**src/rtl/slant_link_pkg.sv**
```systemverilog
// Shared definitions for the 4-lane, 6-bit slant link (transmit and receive sides).
package slant_link_pkg;

  localparam int unsigned LANES  = 4;
  localparam int unsigned LANE_W = 6;
  localparam int unsigned PAY_W  = 5;
  localparam int unsigned MARK_W = 24;
  localparam int unsigned HS_W   = 8;

  localparam logic [MARK_W-1:0] FRAME1_MARK = 24'haab155;
  localparam logic [MARK_W-1:0] FRAME0_MARK = 24'haa8d55;
  localparam logic [HS_W-1:0]   HSYNC_MARK  = 8'h55;

  typedef enum logic [1:0] {
    SYM_DATA = 2'd0,
    SYM_ONE  = 2'd1,
    SYM_BAD  = 2'd2
  } sym_class_t;

  typedef enum logic [1:0] {
    ST_HUNT  = 2'd0,
    ST_DATA  = 2'd1,
    ST_HSYNC = 2'd2
  } rx_state_t;

  // One symbol across all lanes, lane3 in the MSBs.
  typedef struct packed {
    logic [LANE_W-1:0] l3;
    logic [LANE_W-1:0] l2;
    logic [LANE_W-1:0] l1;
    logic [LANE_W-1:0] l0;
  } lane_sym_t;

  // All-ones is a marker 1; any lane with bit5 set otherwise is illegal.
  function automatic sym_class_t classify(input lane_sym_t s);
    sym_class_t c;
    c = SYM_BAD;
    if (s == '1) begin
      c = SYM_ONE;
    end else if (!s.l3[LANE_W-1] && !s.l2[LANE_W-1] &&
                 !s.l1[LANE_W-1] && !s.l0[LANE_W-1]) begin
      c = SYM_DATA;
    end
    return c;
  endfunction

  // All-zeros doubles as a marker 0 and a legal data symbol.
  function automatic logic is_zero_sym(input lane_sym_t s);
    return (s == '0);
  endfunction

endpackage

```
**src/rtl/slant_marker_detect.sv**
```systemverilog
// Symbol classifier plus the 24-symbol frame-marker shifter and compare.
module slant_marker_detect
  import slant_link_pkg::*;
#(
  parameter logic [MARK_W-1:0] FRAME1 = FRAME1_MARK,
  parameter logic [MARK_W-1:0] FRAME0 = FRAME0_MARK
) (
  input  logic      i_clk,
  input  logic      i_rst_n,
  input  logic      i_valid,
  input  lane_sym_t i_sym,
  output logic      o_is_one_c,
  output logic      o_is_zero_c,
  output logic      o_is_bad_c,
  output logic      o_match1_c,
  output logic      o_match0_c
);

  sym_class_t        w_class;
  logic [MARK_W-1:0] w_shift_in;
  logic [MARK_W-1:0] r_shift;

  assign w_class     = classify(i_sym);
  assign o_is_one_c  = (w_class == SYM_ONE);
  assign o_is_bad_c  = (w_class == SYM_BAD);
  assign o_is_zero_c = is_zero_sym(i_sym);

  // Compare against the value including the current symbol so it can win priority.
  assign w_shift_in = {r_shift[MARK_W-2:0], o_is_one_c};
  assign o_match1_c = i_valid && (w_shift_in == FRAME1);
  assign o_match0_c = i_valid && (w_shift_in == FRAME0);

  // Marker history; cleared on a match so overlapping markers cannot retrigger.
  always_ff @(posedge i_clk or negedge i_rst_n) begin
    if (!i_rst_n) begin
      r_shift <= '0;
    end else if (i_valid) begin
      if (o_match1_c || o_match0_c) begin
        r_shift <= '0;
      end else begin
        r_shift <= w_shift_in;
      end
    end
  end

endmodule

```
**src/rtl/slant_rx_deframer.sv**
```systemverilog
// Receive deframer: frame lock, line-marker check and per-lane {Y,C} pair reassembly.
module slant_rx_deframer
  import slant_link_pkg::*;
#(
  parameter int unsigned       LINE_SYMS = 160,
  parameter int unsigned       LINES     = 480,
  parameter logic [MARK_W-1:0] FRAME1    = FRAME1_MARK,
  parameter logic [MARK_W-1:0] FRAME0    = FRAME0_MARK,
  parameter logic [HS_W-1:0]   HSYNC     = HSYNC_MARK
) (
  input  logic        Cclk,
  input  logic        rstn,
  input  logic        RxValid,
  input  logic [5:0]  Rx0Data,
  input  logic [5:0]  Rx1Data,
  input  logic [5:0]  Rx2Data,
  input  logic [5:0]  Rx3Data,
  output logic        PixValid,
  output logic [19:0] PixY,
  output logic [19:0] PixC,
  output logic [8:0]  PixLine,
  output logic [7:0]  PixCol,
  output logic        FrameStart,
  output logic        FrameOdd,
  output logic        FrameDone,
  output logic        SyncErr,
  output logic [15:0] ErrCount,
  output logic        Locked
);

  localparam int unsigned SYM_W  = 8;
  localparam int unsigned LINE_W = 9;
  localparam int unsigned BIT_W  = 3;
  localparam int unsigned PIX_W  = LANES * PAY_W;
  localparam int unsigned ERR_W  = 16;

  localparam logic [SYM_W-1:0]  LAST_SYM  = SYM_W'(LINE_SYMS - 1);
  localparam logic [LINE_W-1:0] LAST_LINE = LINE_W'(LINES - 1);
  localparam logic [BIT_W-1:0]  LAST_BIT  = BIT_W'(HS_W - 1);

  lane_sym_t          w_sym;
  logic [PIX_W-1:0]   w_payload;
  logic               w_is_one;
  logic               w_is_zero;
  logic               w_is_bad;
  logic               w_match1;
  logic               w_match0;
  logic               w_match;
  logic               w_hs_exp;

  rx_state_t          r_state;
  rx_state_t          w_state_nxt;
  logic [SYM_W-1:0]   r_sym;
  logic [SYM_W-1:0]   w_sym_nxt;
  logic [LINE_W-1:0]  r_line;
  logic [LINE_W-1:0]  w_line_nxt;
  logic [BIT_W-1:0]   r_bit;
  logic [BIT_W-1:0]   w_bit_nxt;
  logic [PIX_W-1:0]   r_y;
  logic [PIX_W-1:0]   w_y_nxt;
  logic               w_pix_valid;
  logic               w_fstart;
  logic               w_fdone;
  logic               w_err;

  assign w_sym     = {Rx3Data, Rx2Data, Rx1Data, Rx0Data};
  assign w_payload = {Rx3Data[PAY_W-1:0], Rx2Data[PAY_W-1:0],
                      Rx1Data[PAY_W-1:0], Rx0Data[PAY_W-1:0]};
  assign w_match   = w_match1 | w_match0;
  assign w_hs_exp  = HSYNC[LAST_BIT - r_bit];

  slant_marker_detect #(
    .FRAME1 (FRAME1),
    .FRAME0 (FRAME0)
  ) u_marker (
    .i_clk       (Cclk),
    .i_rst_n     (rstn),
    .i_valid     (RxValid),
    .i_sym       (w_sym),
    .o_is_one_c  (w_is_one),
    .o_is_zero_c (w_is_zero),
    .o_is_bad_c  (w_is_bad),
    .o_match1_c  (w_match1),
    .o_match0_c  (w_match0)
  );

  // State register.
  always_ff @(posedge Cclk or negedge rstn) begin
    if (!rstn) begin
      r_state <= ST_HUNT;
    end else begin
      r_state <= w_state_nxt;
    end
  end

  // Next state, counters and event strobes; a frame match overrides everything.
  always_comb begin
    w_state_nxt = r_state;
    w_sym_nxt   = r_sym;
    w_line_nxt  = r_line;
    w_bit_nxt   = r_bit;
    w_y_nxt     = r_y;
    w_pix_valid = 1'b0;
    w_fstart    = 1'b0;
    w_fdone     = 1'b0;
    w_err       = 1'b0;
    if (RxValid) begin
      if (w_match) begin
        w_state_nxt = ST_DATA;
        w_sym_nxt   = '0;
        w_line_nxt  = '0;
        w_bit_nxt   = '0;
        w_fstart    = 1'b1;
        w_err       = (r_state != ST_HUNT);
      end else begin
        unique case (r_state)
          ST_HUNT: begin
            w_state_nxt = ST_HUNT;
          end
          ST_DATA: begin
            if (w_is_one || w_is_bad) begin
              w_err       = 1'b1;
              w_state_nxt = ST_HUNT;
            end else begin
              if (!r_sym[0]) begin
                w_y_nxt = w_payload;
              end else begin
                w_pix_valid = 1'b1;
              end
              if (r_sym == LAST_SYM) begin
                w_sym_nxt = '0;
                if (r_line == LAST_LINE) begin
                  w_fdone     = 1'b1;
                  w_state_nxt = ST_HUNT;
                end else begin
                  w_bit_nxt   = '0;
                  w_state_nxt = ST_HSYNC;
                end
              end else begin
                w_sym_nxt = r_sym + SYM_W'(1);
              end
            end
          end
          ST_HSYNC: begin
            if (w_hs_exp ? !w_is_one : !w_is_zero) begin
              w_err       = 1'b1;
              w_state_nxt = ST_HUNT;
            end else if (r_bit == LAST_BIT) begin
              w_line_nxt  = r_line + LINE_W'(1);
              w_sym_nxt   = '0;
              w_state_nxt = ST_DATA;
            end else begin
              w_bit_nxt = r_bit + BIT_W'(1);
            end
          end
          default: begin
            w_state_nxt = ST_HUNT;
          end
        endcase
      end
    end
  end

  // Symbol, line and line-marker bit counters plus the held Y half of the pair.
  always_ff @(posedge Cclk or negedge rstn) begin
    if (!rstn) begin
      r_sym  <= '0;
      r_line <= '0;
      r_bit  <= '0;
      r_y    <= '0;
    end else begin
      r_sym  <= w_sym_nxt;
      r_line <= w_line_nxt;
      r_bit  <= w_bit_nxt;
      r_y    <= w_y_nxt;
    end
  end

  // Registered pixel pair, event pulses, error counter and lock flag.
  always_ff @(posedge Cclk or negedge rstn) begin
    if (!rstn) begin
      PixValid   <= 1'b0;
      PixY       <= '0;
      PixC       <= '0;
      PixLine    <= '0;
      PixCol     <= '0;
      FrameStart <= 1'b0;
      FrameOdd   <= 1'b0;
      FrameDone  <= 1'b0;
      SyncErr    <= 1'b0;
      ErrCount   <= '0;
      Locked     <= 1'b0;
    end else begin
      PixValid   <= w_pix_valid;
      FrameStart <= w_fstart;
      FrameDone  <= w_fdone;
      SyncErr    <= w_err;
      Locked     <= (w_state_nxt != ST_HUNT);
      if (w_pix_valid) begin
        PixY    <= r_y;
        PixC    <= w_payload;
        PixLine <= r_line;
        PixCol  <= SYM_W'(r_sym >> 1);
      end
      if (w_fstart) begin
        FrameOdd <= w_match1;
      end
      if (w_err && (ErrCount != {ERR_W{1'b1}})) begin
        ErrCount <= ErrCount + ERR_W'(1);
      end
    end
  end

endmodule
```
**config.mk**
```make
export PLATFORM = ihp-sg13g2
export DESIGN_NAME = slant_rx_deframer
export DESIGN_NICKNAME = d
export VERILOG_FILES = /design/src/rtl/slant_link_pkg.sv /design/src/rtl/slant_marker_detect.sv /design/src/rtl/slant_rx_deframer.sv
export SDC_FILE = /design/constraint.sdc
export NUM_CORES = 1
export LEC_CHECK = 0
export BUFFER_PORTS_ARGS = -buffer_cell sg13g2_buf_2
export CAP_MARGIN = 20
export CORE_UTILIZATION = 51
export DETAILED_ROUTE_END_ITERATION = 7
export PLACE_DENSITY = 0.77
export SYNTH_ARGS = -nofsm -noshare
export SYNTH_HDL_FRONTEND = slang
export SYNTH_SLANG_ARGS = --single-unit
export TNS_END_PERCENT = 50
```
**constraint.sdc**
```tcl
create_clock -name Cclk -period 1.42 [get_ports Cclk]
set_input_delay 0.284 -clock Cclk [delete_from_list [all_inputs] [get_ports Cclk]]
set_output_delay 0.284 -clock Cclk [all_outputs]
set_load 0.01 [all_outputs]
```
==> results of run 1 <==
-- per-layer routing --
metal	GRT usage	part of all wire	routed length, um
Metal2	0.2424	0.53	12710
Metal5	0	0	0
Metal3	0.1385	0.43	10180
Metal4	0.004297	0.041	988
-- cell usage in the layout (no fill, tap or decap), types with 3 or more instances in the layout --
| cell type | netlist | routed |
|---|---|---|
| dfrbpq_1 | 143 | 143 |
| buf_2 | 9 | 125 |
| buf_1 | 17 | 110 |
| mux2_1 | 78 | 78 |
| inv_1 | 38 | 52 |
| buf_8 | 2 | 41 |
| o21ai_1 | 40 | 40 |
| nand2_1 | 25 | 25 |
| nand3_1 | 23 | 23 |
| nor2_1 | 22 | 22 |
| nand4_1 | 17 | 17 |
| buf_16 | 0 | 16 |
| nor4_2 | 6 | 15 |
| and2_1 | 16 | 15 |
| xnor2_1 | 14 | 14 |
| a21oi_1 | 12 | 12 |
| nor4_1 | 19 | 10 |
| nor3_1 | 16 | 10 |
| buf_4 | 3 | 10 |
| nor2b_1 | 11 | 9 |
| xor2_1 | 8 | 8 |
| nor3_2 | 1 | 7 |
| a21o_1 | 7 | 7 |
| and4_1 | 5 | 5 |
| a22oi_1 | 3 | 3 |
| nand2b_1 | 3 | 3 |
-- layout make-up --
| class | count | area (sq um) |
|---|---|---|
| Sequential cell | 143 | 7005 |
| Fill cell | 950 | 6878 |
| Multi-Input combinational cell | 336 | 4189 |
| Timing Repair Buffer | 253 | 2266 |
| Clock buffer | 49 | 1504 |
| Inverter | 39 | 215.9 |
| Clock inverter | 15 | 81.65 |
| Tie cell | 1 | 7.258 |
-- per-stage QoR --
stage / utilization / power (W) / hold WS, ns
global route: 0.6894 / 0.01220 / 0.1682
CTS: 0.6844 / 0.01187 / 0.1773
finish: 0.6894 / 0.01185 / 0.1977
floorplan: - / 0.006514 / 0.2744
detailed placement: 0.6077 / 0.007016 / 0.2811
global placement: 0.6077 / 0.006974 / 0.2734
-- worst max path at each step --
stage / slack, ns / to / from
4_1_cts: -0.02 / ErrCount[14] / u_marker.r_shift[16]
6_report: -0.05 / ErrCount[11] / u_marker.r_shift[16]
3_3_place_gp: -0.26 / r_line[2] / Rx2Data[5]
5_1_grt: -0.13 / ErrCount[11] / u_marker.r_shift[5]
2_1_floorplan: -0.02 / ErrCount[13] / Rx2Data[5]
3_5_place_dp: -0.31 / r_line[4] / Rx1Data[4]
-- registers in the layout, indices dropped and copies added, names as in the netlist, 2 cells and up --
register,count
r_bit,3
PixCol,7
r_line,9
PixLine,9
u_marker.r_shift,23
r_sym,8
r_y,20
r_state,2
PixY,20
PixC,20
ErrCount,16
-- worst max-delay path, stage by stage (launching register included) --
cell,delay (ns)
dfrbpq_1,0.18
nor2b_2,0.11
nand4_1,0.19
nor4_2,0.17
a221oi_1,0.14
buf_2,0.14
buf_8,0.10
nor4_2,0.17
xor2_1,0.15
-- where the power goes --
part           switching [W]  total, W  internal [W]
sequential          0.000173   0.00610       0.00592
clock                0.00147   0.00484       0.00337
combinational       0.000484  0.000909      0.000424
-- logic make-up (layout without fill, tap and decap cells) --
family / after synthesis / in the layout / share of synthesized area
AND/OR/NAND/NOR: 171 / 171 / 0.1438
other: 1 / 1 / 0.0006278
flip-flops: 143 / 143 / 0.6059
buffers and inverters: 70 / 356 / 0.04410
AO/OA/AOI/OAI: 64 / 64 / 0.05382
multiplexers: 79 / 79 / 0.1241
XOR/XNOR: 22 / 22 / 0.02762
-- repair_timing --
| action | CTS | global route |
|---|---|---|
| pin swaps | 6 | 3 |
| setup endpoints to repair | 15 | 64 |
| setup buffers | 4 | 4 |
| hold buffers | 0 | 0 |
| resized for setup | 11 | 16 |
==> qor.txt, run 1 <==
Sink Count: 143
worst skew pair latency: 0.38 ns
CTS clk-pin slew, worst paths: 0.03 ns
Arr. time, crit path: 1.70 ns
Final Hold Viols: 0
outcome: finished with violations
mapped cell area: 11560 sq um
drt pass-1 iters: 5
Main synth FF type: dfrbpq_1
Reg2Reg Setup Slack: -0.05 ns
CTS Buf Count: 49
Via density: 6.202
root buf cell: buf_8
Wirelength per Cell: 28.55 um
initial antenna violation count: 0
slew at the pin closest to its max-slew limit: 0.2561 ns
post-synth top area cell: dfrbpq_1
Synth top cells by count: 143 x dfrbpq_1, 78 x mux2_1, 40 x o21ai_1, 38 x inv_1, 25 x nand2_1
Tapcells: 0
area delta synth->final: 32.08%
CTS HTree Levels: 5
post-layout instance count excluding filler cells: 836
vias in the first global route: 5399
top cell type's share of synthesized area: 0.6059
share of layout cells above drive strength 1: 0.2656
fin area: 15270 sq um
startpoint types: register
final worst-path cycle share: 1.037
placed cell areas: 13460 sq um
port bufs: 104
CP max FO: 7
core footprint: 22150 sq um
unrepaired setup endpoints after global routing: true
Cell Rows: 39
FF-to-FF Start: u_marker.r_shift[16]
pwr dens: 775.8 nW/um^2
routability-driven placement congestion ratio: 0.5306
Post-Route WL: 23870 um
Total GRT Usage: 0.09350
Detail Placement HPWL: 17230 um
dpl cells: 767
CTS tree: built
remaining antenna violation count: 0
Starting Density: 0.5220
Worst Path Class, Setup: register to register
Die W: 185.6 um
setup_tns: -0.1734 ns
register area share after synthesis: 0.6059
warning count from the yosys run: 1
worst reg-to-reg path cell count: 8
largest cells by area after synthesis: dfrbpq_1 61%, mux2_1 12%, o21ai_1 3.1%, nand3_1 1.8%, inv_1 1.8%
Final Critical Period: 1.472 ns
violated checks: fanout limit, setup timing
initial DRC count: 392
Synth cell types: 35
worst hold path type: primary input to async pin
Avg Cell Area, Syn: 21.02 sq um
count leader, synth: dfrbpq_1
DP Worst Slack: -0.3109 ns
Synth Register Bits: 143
Post-route DRC: 0
reg2reg end: ErrCount[11]
nets@finish: 850
Slew headroom: 0.8979
Lkg Pwr: 560.2 nW
DIE HEIGHT: 185.6 um
die area: 34430 sq um
Bufs on Longest Clock Path: 3
cell count after synthesis: 550
Ports: 106
Vias: 5185
total grt overflow: 0
Worst EP required: 1.65 ns
Ant. Diodes: 0
Max-Cap Viols: 0
endpoint class of the critical path: register
Final setup violation count: 5
Max Slew Vio Count: 0
first-pass GRT wire length: 37200 um
Worst VDD drop: 8515 uV
worst setup margin: -0.05221 ns
total nets after synthesis: 577
pins over their fanout limit: 1
Max Fclk: 679.3 MHz
Final Skew: 0.01491 ns
largest net degree at the start of global routing: 17
Power figures use the tool's default switching activity.
==> run 2, diff against run 1 <==
Settings changed: ABC_AREA from default to 1, RECOVER_POWER from default to 100.
==> run 2 against run 1 <==
  * The flow still finishes with violations (fanout limit, setup timing)
  * Count of clock-buffer cells in the layout unchanged
  * Combinational power decreased by 77%
  * Hold slack lost 0.077 ns
  * Sequential cell count is the same
  * Worst setup slack worse by 0.013 ns
  * Highest routed layer unchanged
  * Final area is 4.5% higher
  * Largest cell class unchanged
  * Core utilization increased by 2.6 points
  * Critical endpoint is now r_sym[1]
  * Synthesized cell count is 27% higher
==> qor.txt, run 2 <==
Avg Cell Area, Syn: 16.82 sq um (-20%)
Post-Route WL: 24470 um (+2.5%)
port bufs: 104 (unchanged)
pins over their fanout limit: 1 (unchanged)
vias in the first global route: 5960 (+10%)
Starting Density: 0.5258 (+0.003849)
reg2reg end: r_sym[1]
Metal3 Wirelength: 10530 um (+3.4%)
largest cells by area after synthesis: dfrbpq_1 60%, nand2_1 7.2%, nor2_1 5.1%, o21ai_1 5.1%, inv_1 3.9%
Final setup violation count: 27 (+22)
total grt overflow: 0 (unchanged)
Synth cell types: 28 (-20%)
CTS tree: built
Max Fclk: 673.1 MHz (-0.90%)
startpoint types: register
Tapcells: 0 (unchanged)
worst skew pair latency: 0.37 ns (about the same)
initial DRC count: 337 (-14%)
area delta synth->final: 36.15%
root buf cell: buf_8
Max Slew Vio Count: 0 (unchanged)
Worst path max stage delay: 0.19 ns (about the same)
Main synth FF type: dfrbpq_1
worst hold path type: primary input to register
Bufs on Longest Clock Path: 3 (unchanged)
final worst-path cycle share: 1.046 (+0.009461)
Slew headroom: 0.8988 (+0.0009720)
cell count after synthesis: 697 (+27%)
fin area: 15960 sq um (+4.5%)
post-layout instance count excluding filler cells: 1056 (+26%)
Sink Count: 143 (unchanged)
Post-route DRC: 0 (unchanged)
worst hold slack: 0.1211 ns (-0.07657 ns)
commonest cells after routing, fill and taps aside: 255 x buf_1, 136 x dfrbpq_1, 108 x nand2_1, 95 x inv_1, 79 x nor2_1
endpoint class of the critical path: register
post-synth top area cell: dfrbpq_1
Cell Rows: 39 (unchanged)
CTS Buf Count: 49 (unchanged)
Worst Path Class, Setup: register to register
register area share after synthesis: 0.5977 (-0.008258)
warning count from the yosys run: 1 (unchanged)
nets@finish: 1070 (+26%)
setup_tns: -0.8039 ns (-0.6305 ns)
Max-Cap Viols: 0 (unchanged)
dpl cells: 948 (+24%)
DIE HEIGHT: 186.6 um (+0.56%)
WL Metal2: 13280 um (+4.5%)
unrepaired setup endpoints after global routing: true
Filler Cell Count: 995 (+4.7%)
commonest non-fill, non-tap cell in the layout: buf_1
CTS clk-pin slew, worst paths: 0.02 ns (about the same)
first-pass GRT wire length: 38340 um (+3.1%)
routability-driven placement congestion ratio: 0.4977 (-6.2%)
Die W: 186.6 um (+0.56%)
mapped cell area: 11720 sq um (+1.4%)
Ant. Diodes: 0 (unchanged)
Worst VDD drop: 11420 uV (+34%)
Lkg Pwr: 518.6 nW (-7.4%)
count leader, synth: dfrbpq_1
Wirelength per Cell: 23.17 um (-19%)
Crit-path slowest cell: dfrbpq_1
drt pass-1 iters: 5 (unchanged)
share of layout cells above drive strength 1: 0.1676 (-0.09794)
# hold bufs at CTS: 0 (unchanged)
DR WL Metal4: 662 um (-33%)
largest net degree at the start of global routing: 17 (unchanged)
CP Capture Point: r_sym[1]
Detail Placement HPWL: 17770 um (+3.1%)
Final Critical Period: 1.486 ns (+0.01343 ns)
Top reg by flops: u_marker.r_shift
Total GRT Usage: 0.09456 (+0.001062)
top cell type's share of synthesized area: 0.5977 (-0.008258)
Synth top cells by count: 143 x dfrbpq_1, 117 x nand2_1, 84 x inv_1, 83 x nor2_1, 66 x o21ai_1
total nets after synthesis: 724 (+25%)
Reg2Reg Setup Slack: -0.07 ns (about the same)
remaining antenna violation count: 0 (unchanged)
outcome: finished with violations
max reg flops: 23 (unchanged)
die area: 34820 sq um (+1.1%)
Final Hold Viols: 0 (unchanged)
Ports: 106 (unchanged)
pwr dens: 659.4 nW/um^2 (-15%)
Critical Path, Cell by Cell: nor3_2 > nand3_1 > nor2_2 > nor2b_1 > o21ai_1 > buf_2 > buf_1 > nand2_2 > nand2_2 > buf_8 > o21ai_1 > nand2b_1
core footprint: 22290 sq um (+0.64%)
violated checks: fanout limit, setup timing
Final Skew: 0.01316 ns (-0.001751 ns)
Synth Register Bits: 143 (unchanged)
worst setup margin: -0.06565 ns (-0.01344 ns)
slew at the pin closest to its max-slew limit: 0.2537 ns (-0.002436 ns)
Via density: 5.585 (-9.9%)
worst reg-to-reg path cell count: 12 (+4)
Vias: 5898 (+14%)
placed cell areas: 14010 sq um (+4.1%)
FF-to-FF Start: u_marker.r_shift[19]
Worst EP required: 1.67 ns (+0.02 ns)
crit path from: u_marker.r_shift[19]
Arr. time, crit path: 1.74 ns (+0.04 ns)
initial antenna violation count: 0 (unchanged)
CP max FO: 4 (-3)
CTS HTree Levels: 5 (unchanged)
## run 2: cell type report
class | instances | area, sq um | share of cell area
Clock buffer | 49 | 1504 | 0.09426
Clock inverter | 15 | 81.65 | 0.005117
Inverter | 85 | 475.4 | 0.02979
Multi-Input combinational cell | 441 | 4122 | 0.2583
Sequential cell | 143 | 7018 | 0.4398
Tie cell | 1 | 7.258 | 0.0004548
Timing Repair Buffer | 322 | 2749 | 0.1723
## run 2: cell families (layout without fill, tap and decap cells)
| family | after synthesis | after routing | synth area share |
|---|---|---|---|
| XOR/XNOR | 11 | 11 | 0.01362 |
| multiplexers | 23 | 23 | 0.03560 |
| buffers and inverters | 112 | 471 | 0.06022 |
| flip-flops | 143 | 143 | 0.5977 |
| AND/OR/NAND/NOR | 292 | 292 | 0.2025 |
| AO/OA/AOI/OAI | 115 | 115 | 0.08978 |
| other | 1 | 1 | 0.0006192 |
## run 2: worst min path at each step
stage	startpoint	to	slack (ns)	depth (start not counted)
6_report	Rx3Data[3]	PixC[18]	0.12	3
5_1_grt	Rx3Data[2]	r_y[17]	0.07	3
4_1_cts	Rx3Data[3]	r_y[18]	0.09	3
3_5_place_dp	r_y[7]	r_y[7]	0.28	2
3_3_place_gp	r_line[2]	r_line[2]	0.28	2
2_1_floorplan	r_line[2]	r_line[2]	0.27	2
## run 2: what timing repair did
action                     4_1_cts  5_1_grt
setup endpoints to repair       21       50
pin swaps                       12       30
setup buffers                   34       17
resized for setup                5       43
## run 2: power by group
group,internal [W],total [W],switching (W)
sequential,0.00546,0.00547,0.0000110
clock,0.00337,0.00484,0.00147
combinational,0.0000744,0.000212,0.000138
## run 2: critical path, delay by kind of cell, from the launching register on
family,cells,cell delay [ns]
AND/OR/NAND/NOR,7,0.63
buffers and inverters,3,0.31
AO/OA/AOI/OAI,2,0.24
flip-flops,1,0.19
## run 2: routing by layer
layer / up-vias / part of all wire / global-route usage
Metal1: 3061 / - / -
Metal2: 2712 / 0.54 / 0.2424
Metal3: 125 / 0.43 / 0.1455
Metal4: 0 / 0.027 / 0.0003862
Metal5: - / 0 / 0
## run 2: per-stage QoR
step                      setup WS, ns  power (W)  utilization
after floorplan               -0.06920   0.005575            -
after global placement         -0.2403   0.005721       0.6287
after detailed placement       -0.2909   0.005729       0.6287
after CTS                     -0.02947    0.01055       0.7114
after global routing           -0.1958    0.01080       0.7159
final                         -0.06565    0.01052       0.7159
==> run 3, diff against run 2 <==
--- a/config.mk
+++ b/config.mk
@@ -8,4 +8,5 @@
 export ABC_AREA = 1
-export BUFFER_PORTS_ARGS = -buffer_cell sg13g2_buf_2
+export BUFFER_PORTS_ARGS = -buffer_cell sg13g2_buf_4
 export CAP_MARGIN = 20
+export CORE_MARGIN = 20
 export CORE_UTILIZATION = 51
==> constraint.sdc (replaced) <==
create_clock -name Cclk -period 1.42 [get_ports Cclk]
set_input_delay 0.213 -clock Cclk [delete_from_list [all_inputs] [get_ports Cclk]]
set_output_delay 0.213 -clock Cclk [all_outputs]
set_load 0.01 [all_outputs]
==> run 3 against run 2 <==
  * The flow still finishes with violations (fanout limit, setup timing)
  * Fmax is 0.87% lower
  * Cell count is 3.0% lower
  * Global-route usage is 0.41 points lower
  * Via count is 1.2% higher
  * Worst setup slack worse by 0.013 ns
  * Highest routed layer is now Metal5
  * Count of clock-buffer cells in the layout stayed put
  * Clock skew is 0.0082 ns lower
  * Sequential cell count stayed put
  * Core utilization is 0.37 points higher
  * Largest cell class unchanged
  * Critical path depth is 2 lower
  * Sequential power hardly changed
==> qor.txt, run 3 (synthesis results as in run 2) <==
outcome: finished with violations
violated checks: fanout limit, setup timing
port bufs: 104 (unchanged)
CTS clk-pin slew, worst paths: 0.03 ns (about the same)
Final Skew: 0.004936 ns (-0.008229 ns)
Critical Path, Cell by Cell: buf_1 > nand3_1 > nor3_2 > nand4_1 > nor3_2 > nand4_1 > a21oi_1 > nand2_1 > nand2_1 > nand2_1
endpoint class of the critical path: register
reg2reg end: ErrCount[13]
crit path from: ErrCount[0]
Post-route DRC: 0 (unchanged)
final worst-path cycle share: 1.055 (+0.009200)
pins over their fanout limit: 1 (unchanged)
# hold bufs at CTS: 0 (unchanged)
Final Hold Viols: 0 (unchanged)
slew at the pin closest to its max-slew limit: 0.2552 ns (+0.001533 ns)
pwr dens: 657.5 nW/um^2 (-0.29%)
core footprint: 22290 sq um (unchanged)
startpoint types: register
Vias: 5971 (+1.2%)
Worst path max stage delay: 0.19 ns (about the same)
max reg flops: 23 (unchanged)
total power: 0.01055 W (+0.23%)
Cell Rows: 39 (unchanged)
DP Worst Slack: -0.2238 ns (+0.06707 ns)
vias in the first global route: 5862 (-1.6%)
Ports: 106 (unchanged)
Starting Density: 0.5258 (unchanged)
worst reg-to-reg path cell count: 10 (-2)
total grt overflow: 0 (unchanged)
commonest non-fill, non-tap cell in the layout: buf_1
Crit-path slowest cell: nand4_1
worst hold path type: primary input to register
CP max FO: 5 (+1)
Lkg Pwr: 522.9 nW (+0.81%)
Arr. time, crit path: 1.75 ns (about the same)
area delta synth->final: 36.86%
CTS HTree Levels: 5 (unchanged)
worst setup margin: -0.07871 ns (-0.01306 ns)
FF-to-FF Start: ErrCount[0]
Max-Cap Viols: 0 (unchanged)
register area: 7020 sq um (about the same)
Max Fclk: 667.2 MHz (-0.87%)
share of layout cells above drive strength 1: 0.1602 (-0.007457)
initial DRC count: 411 (+22%)
first-pass GRT wire length: 38330 um (about the same)
Sink Count: 143 (unchanged)
Post-Route WL: 25100 um (+2.6%)
remaining antenna violation count: 0 (unchanged)
largest net degree at the start of global routing: 17 (unchanged)
Wirelength per Cell: 24.51 um (+5.8%)
cell mode on critical path: nand2_1
nets@finish: 1038 (-3.0%)
Filler Cell Count: 934 (-6.1%)
CTS tree: built
Worst EP required: 1.67 ns (about the same)
drt pass-1 iters: 4 (-1)
Max Slew Vio Count: 0 (unchanged)
Die W: 191.6 um (+2.7%)
CTS Buf Count: 49 (unchanged)
CP Capture Point: ErrCount[13]
worst skew pair latency: 0.37 ns (about the same)
die area: 36710 sq um (+5.4%)
Total GRT Usage: 0.09049 (-0.004075)
routability-driven placement congestion ratio: 0.5297 (+6.4%)
DIE HEIGHT: 191.6 um (+2.7%)
Ant. Diodes: 0 (unchanged)
Worst VDD drop: 8320 uV (-27%)
Tapcells: 0 (unchanged)
commonest cells after routing, fill and taps aside: 194 x buf_1, 135 x dfrbpq_1, 107 x nand2_1, 96 x inv_1, 81 x nor2_1
Detail Placement HPWL: 17990 um (+1.3%)
Reg2Reg Setup Slack: -0.08 ns (about the same)
Final setup violation count: 18 (-33%)
Slew headroom: 0.8982 (about the same)
multi-input logic area: 4121 sq um (about the same)
initial antenna violation count: 0 (unchanged)
Top reg by flops: u_marker.r_shift
Bufs on Longest Clock Path: 3 (unchanged)
root buf cell: buf_8
Final Critical Period: 1.499 ns (+0.01306 ns)
unrepaired setup endpoints after global routing: true
Worst Path Class, Setup: register to register
Via density: 5.831 (+4.4%)
## run 3: metrics by stage
| step | cell area, sq um | instances | util | hold slack, ns | setup TNS (ns) |
|---|---|---|---|---|---|
| after global placement | 14430 | 935 | 0.6475 | 0.2773 | -5.063 |
| after CTS | 16130 | 1009 | 0.7235 | 0.07029 | -0.004550 |
| after detailed placement | 14440 | 936 | 0.6479 | 0.2832 | -9.362 |
| after global routing | 16040 | 1024 | 0.7197 | 0.1142 | -7.870 |
| final | 16040 | 1024 | 0.7197 | 0.1105 | -0.3265 |
| after floorplan | 11730 | 697 | - | 0.2675 | -0.6850 |
## run 3: how the worst min path moves through the flow
stage	from	to	slack, ns	cells after the start
final	Rx1Data[4]	PixC[9]	0.11	4
after global routing	Rx1Data[4]	PixC[9]	0.11	4
after CTS	rstn	r_line[2]	0.07	1
after detailed placement	r_y[13]	r_y[13]	0.28	2
after global placement	r_sym[3]	r_sym[3]	0.28	2
after floorplan	r_line[2]	r_line[2]	0.27	2
## run 3: critical path: cells and delay by family (launching register included)
kind / cells / cell delay (ns)
DFF: 1 / 0.18
buffers and inverters: 1 / 0.12
and+or+nand+nor: 8 / 0.94
AOI/OAI and AO/OA: 1 / 0.14
## run 3: per-layer routing
layer / vias to the layer above / wire [um] / global-route usage
Metal1: 2999 / - / -
Metal2: 2770 / 13530 / 0.2382
Metal3: 197 / 10400 / 0.1346
Metal4: 5 / 1125 / 0.001352
Metal5: - / 41 / 0
## run 3: final cells by class
| cell class | instances | area share |
|---|---|---|
| clock buffers | 49 | 0.09377 |
| clock inverters | 15 | 0.005090 |
| inverters | 85 | 0.02930 |
| multi-input cells | 441 | 0.2569 |
| flip-flops and latches | 143 | 0.4376 |
| tie cells | 1 | 0.0004524 |
| repair buffers | 290 | 0.1769 |
## run 3: repair_timing
| item | in CTS | in global routing |
|---|---|---|
| setup buffers | 9 | 17 |
| pin swaps | 5 | 29 |
| gates resized for setup | 8 | 36 |
| endpoints found under the setup margin | 31 | 49 |
## run 3: power by group
group | switching, W | total [W] | internal (W)
Combinational | 0.000142 | 0.000232 | 0.0000900
Clock | 0.00148 | 0.00484 | 0.00337
Sequential | 0.0000108 | 0.00547 | 0.00546
Total | 0.00163 | 0.0105 | 0.00892
